### config.mk
export PLATFORM = asap7
export DESIGN_NAME = control_sequencer
export DESIGN_NICKNAME = d
export VERILOG_FILES = /design/src/rtl/control_sequencer.sv
export SDC_FILE = /design/constraint.sdc
export NUM_CORES = 1
export LEC_CHECK = 0
export BUFFER_PORTS_ARGS = -buffer_cell BUFx2_ASAP7_75t_R
export CAP_MARGIN = 20
export CORE_AREA = 1.2 1.2 5.3 5.5
export CORNER = TC
export DETAILED_ROUTE_END_ITERATION = 8
export DIE_AREA = 0 0 6.5 6.7
export PLACE_DENSITY = 0.61
export SLEW_MARGIN = 10
export SYNTH_ARGS = -nofsm -noshare
export SYNTH_HDL_FRONTEND = slang
export SYNTH_SLANG_ARGS = --single-unit
### constraint.sdc
# times in ps, capacitances in fF
create_clock -name clk -period 240 [get_ports clk]
set_input_delay 12 -clock clk [delete_from_list [all_inputs] [get_ports clk]]
set_output_delay 12 -clock clk [all_outputs]
set_load 2 [all_outputs]
### src/rtl/control_sequencer.sv
// Eight-phase control sequencer for a simple accumulator CPU, with a sticky halt.
// Optional instruction counter output enabled by defining CTRL_INSTR_CNT_EN.
package control_sequencer_pkg;
  typedef enum logic [2:0] {
    HLT = 3'd0,
    SKZ = 3'd1,
    ADD = 3'd2,
    AND = 3'd3,
    XOR = 3'd4,
    LDA = 3'd5,
    STO = 3'd6,
    JMP = 3'd7
  } opcode_t;
endpackage

module control_sequencer
  import control_sequencer_pkg::*;
(
  input  logic        clk,
  input  logic        rst,
  input  logic [2:0]  opcode,
  input  logic        zero,
  output logic        mem_rd,
  output logic        mem_wr,
  output logic        load_ir,
  output logic        load_ac,
  output logic        inc_pc,
  output logic        load_pc,
  output logic        halt,
`ifdef CTRL_INSTR_CNT_EN
  output logic [15:0] instr_cnt,
`endif
  output logic [2:0]  phase
);

  typedef enum logic [2:0] {
    INST_ADDR  = 3'd0,
    INST_FETCH = 3'd1,
    INST_LOAD  = 3'd2,
    IDLE       = 3'd3,
    OP_ADDR    = 3'd4,
    OP_FETCH   = 3'd5,
    ALU_OP     = 3'd6,
    STORE      = 3'd7
  } phase_t;

  phase_t  state_q, state_d;
  logic    halted_q, halted_d;
  opcode_t op;
  logic    alu_op;

  assign op     = opcode_t'(opcode);
  assign alu_op = (op == ADD) || (op == AND) || (op == XOR) || (op == LDA);
  assign phase  = state_q;

  always_ff @(posedge clk) begin
    if (rst) begin
      state_q  <= INST_ADDR;
      halted_q <= 1'b0;
    end else begin
      state_q  <= state_d;
      halted_q <= halted_d;
    end
  end

  always_comb begin
    state_d  = state_q;
    halted_d = halted_q;
    mem_rd   = 1'b0;
    mem_wr   = 1'b0;
    load_ir  = 1'b0;
    load_ac  = 1'b0;
    inc_pc   = 1'b0;
    load_pc  = 1'b0;
    halt     = 1'b0;
    if (halted_q) begin
      // Frozen in OP_ADDR; only rst leaves this condition.
      halt = 1'b1;
    end else begin
      case (state_q)
        INST_ADDR: begin
          state_d = INST_FETCH;
        end
        INST_FETCH: begin
          mem_rd  = 1'b1;
          state_d = INST_LOAD;
        end
        INST_LOAD: begin
          mem_rd  = 1'b1;
          load_ir = 1'b1;
          state_d = IDLE;
        end
        IDLE: begin
          mem_rd  = 1'b1;
          load_ir = 1'b1;
          state_d = OP_ADDR;
        end
        OP_ADDR: begin
          inc_pc = 1'b1;
          if (op == HLT) begin
            halt     = 1'b1;
            halted_d = 1'b1;
            state_d  = OP_ADDR;
          end else begin
            state_d = OP_FETCH;
          end
        end
        OP_FETCH: begin
          mem_rd  = alu_op;
          state_d = ALU_OP;
        end
        ALU_OP: begin
          mem_rd  = alu_op;
          load_ac = alu_op;
          inc_pc  = (op == SKZ) && zero;
          load_pc = (op == JMP);
          state_d = STORE;
        end
        STORE: begin
          mem_rd  = alu_op;
          load_ac = alu_op;
          inc_pc  = (op == JMP);
          load_pc = (op == JMP);
          mem_wr  = (op == STO);
          state_d = INST_ADDR;
        end
        default: begin
          state_d = INST_ADDR;
        end
      endcase
    end
  end

`ifdef CTRL_INSTR_CNT_EN
  logic [15:0] cnt_q;

  // Counts completed instructions on the STORE->INST_ADDR wrap; a halted
  // sequencer never reaches STORE, so the count holds while halted.
  always_ff @(posedge clk) begin
    if (rst) begin
      cnt_q <= 16'h0000;
    end else if (!halted_q && (state_q == STORE)) begin
      cnt_q <= cnt_q + 16'h0001;
    end
  end

  assign instr_cnt = cnt_q;
`endif

endmodule

==> results.py <==
metrics = {
    "run_status": {
        "status": "completed",
    },
    "floorplan": {
        "core_area_um2": 16.4,
        "pin_count": 16,
        "dieWidth_um": 6.50,
        "dieArea_um2": 43.6,
        "die_h_um": 6.70,
        "core.rowCount": 15,
        "start_util": 0.263,
    },
    "synthesis": {
        "synthCells": 37,
        "ys_warn_count": 1,
        "ys_seq_elements": 4,
        "yosys-top-cells-area": "DFFHQNx1 27%, AND4x1 9.5%, AND3x1 8.1%",
        "synth_top_area_share": 0.270,
        "ys_types": 19,
        "async_reset_ff_frac": 0,
        "synth-main-ff-cell": "DFFHQNx1",
        "syn_avg_cell_area_um2": 0.117,
        "yosysSeqAreaShare": 0.270,
        "synth_top_area_cell": "DFFHQNx1",
        "syn_area_um2": 4.32,
        "synth_fp_nets": 43,
    },
    "routing": {
        "drcViolationCount": 0,
        "firstDrtPassIters": 1,
        "vias_per_cell": 4.99,
        "vias": 429,
        "post_drt_wl_per_cell_um": 1.19,
        "drt-total-wl_um": 102,
        "dr.first_iter.drc_count": 0,
        "postRouteAntennaNets": 0,
    },
    "min_path": {
        "hold_depth": 3,
        "worstHoldPathType": "input port to flop",
        "worstHoldStart": "rst",
        "hold_path_end": "halted_q",
    },
    "global_routing": {
        "grt_max_degree": 8,
        "grtUsageTotal": 0.0316,
        "grt_pass1_wl_um": 158,
        "overflow": 0,
        "grt_pass1_vias": 383,
    },
    "worst_setup_path": {
        "end_kind": "output port",
        "critPathLaunchType": "flop",
        "r2r_end": "phase[0]",
        "reg2regPathDepth": 3,
        "r2r-start": "phase[1]",
        "crit_arrival_ps": 218,
        "path_class": "flop to output port",
        "required_ps": 228,
        "cp_max_fo": 5,
        "r2r_setup_slack_ps": 45,
    },
    "place": {
        "place_hpwl_um": 85.1,
        "io_buffers": 15,
        "placed_area_um2": 6.15,
        "gp_congestion": 0.449,
    },
    "timing": {
        "maxSlewViolCount": 0,
        "worst_pin_slew_ps": 63.8,
        "period_minus_slack_ps": 230,
        "rsz0062_at_grt": "no",
        "max_slew_margin": 0.801,
        "finalHoldViolCount": 0,
        "post-route-period-util": 0.959,
        "fin_tns_setup_ps": 0,
        "fmax_mhz": 4350,
        "setup_violations": 0,
        "skew_ps": 1.35,
    },
    "clocking": {
        "clk_latency_ps": 35,
        "cts_buffers": 3,
        "cts_num_sinks": 4,
        "cts-root-buf": "BUFx2",
        "clk_pin_slew_ps": 10,
        "tritoncts": "done",
        "cts_buffer_depth": 2,
        "htree_levels": 1,
    },
    "cells_and_area": {
        "drive_above_1_share": 0.554,
        "antenna_cells": 0,
        "layout.cells.most_common": "BUFx2",
        "nNetsFinal": 64,
        "mostFrequentLayoutCells": "18 x BUFx2, 4 x AND3x1, 4 x AND4x1",
        "area_growth_pct": 52.0,
        "stdcell_area_um2": 6.56,
    },
    "pwr": {
        "vdd.ir_drop.worst_mv": 1.64,
        "power.density_mw_per_mm2": 9460,
        "power_leakage_nw": 5.43,
    },
    "flow_run": {
        "maxCapViolCount": 0,
    },
}
-- routing by layer --
| layer | routed length, um | vias up | track usage |
|---|---|---|---|
| M7 | 0 | - | 0 |
| M4 | 10 | 14 | 0.0204 |
| M6 | 0 | 0 | 0 |
| M5 | 8 | 0 | 0.0278 |
| M3 | 45 | 26 | 0.0541 |
| M1 | - | 171 | - |
| M2 | 38 | 218 | 0.0562 |
-- worst max-delay path by stage --
stage | startpoint | to | slack (ps) | depth (start not counted)
2_1_floorplan | phase[0] | phase[0] | 55 | 4
3_3_place_gp | phase[0] | halt | 46 | 4
4_1_cts | phase[0] | halt | 4 | 4
5_1_grt | phase[1] | halt | 2 | 4
6_report | phase[1] | halt | 10 | 4
3_5_place_dp | phase[0] | halt | 42 | 4
-- layout make-up --
cell class | instances | area [um2]
fill | 87 | 9.84
multi-input combinational | 25 | 2.62
timing repair buffer | 18 | 1.36
sequential | 4 | 1.18
tap | 30 | 0.875
inverter | 6 | 0.306
clock buffer | 3 | 0.219
-- flip-flops by register name, indices dropped and copies added (netlist names) --
register	count
phase	3
halted_q	1
-- critical path: stages (launching register included) --
cell and delay, ps:
DFFHQNx1 70, NAND2x1 16, OR5x1 58, NAND2x1 16
BUFx3 22
-- Yosys cell counts, types with 2 or more instances --
cell type / count
AND2x2: 2
AND3x1: 4
AND4x1: 4
AO21x1: 2
DFFHQNx1: 4
INVx1: 3
INVx2: 3
NAND2x1: 2
NOR2x1: 2
OA211x2: 2
-- kinds of logic after synthesis --
| kind of cell | count (synthesis) | share of synthesized area |
|---|---|---|
| compound gates | 7 | 0.203 |
| flops | 4 | 0.270 |
| xor+xnor | 1 | 0.0372 |
| buf+inv | 8 | 0.122 |
| simple gates | 17 | 0.368 |
-- power by group --
part / internal [W] / switching [W]
Sequential: 0.0000216 / 0.00000220
Clock: 0.0000126 / 0.00000816
Combinational: 0.00000932 / 0.00000819
-- through the flow --
stage	hold slack, ps	utilization	instances	setup slack (ps)	total power (W)
after floorplan	6.71	-	37	54.8	0.0000355
after global placement	25.6	0.375	81	45.6	0.0000408
after detailed placement	25.7	0.375	81	41.9	0.0000408
after CTS	3.22	0.393	85	3.65	0.0000614
after global routing	2.68	0.400	86	1.86	0.0000646
final	3.42	0.400	86	9.87	0.0000620
-- what timing repair did --
action,CTS,global route
endpoints found under the setup margin,0,2
gates resized for setup,0,2
setup buffers,0,1
hold buffers,1,0
hold endpoints to repair,1,0
No activity file was read; power rests on OpenSTA's default activity.
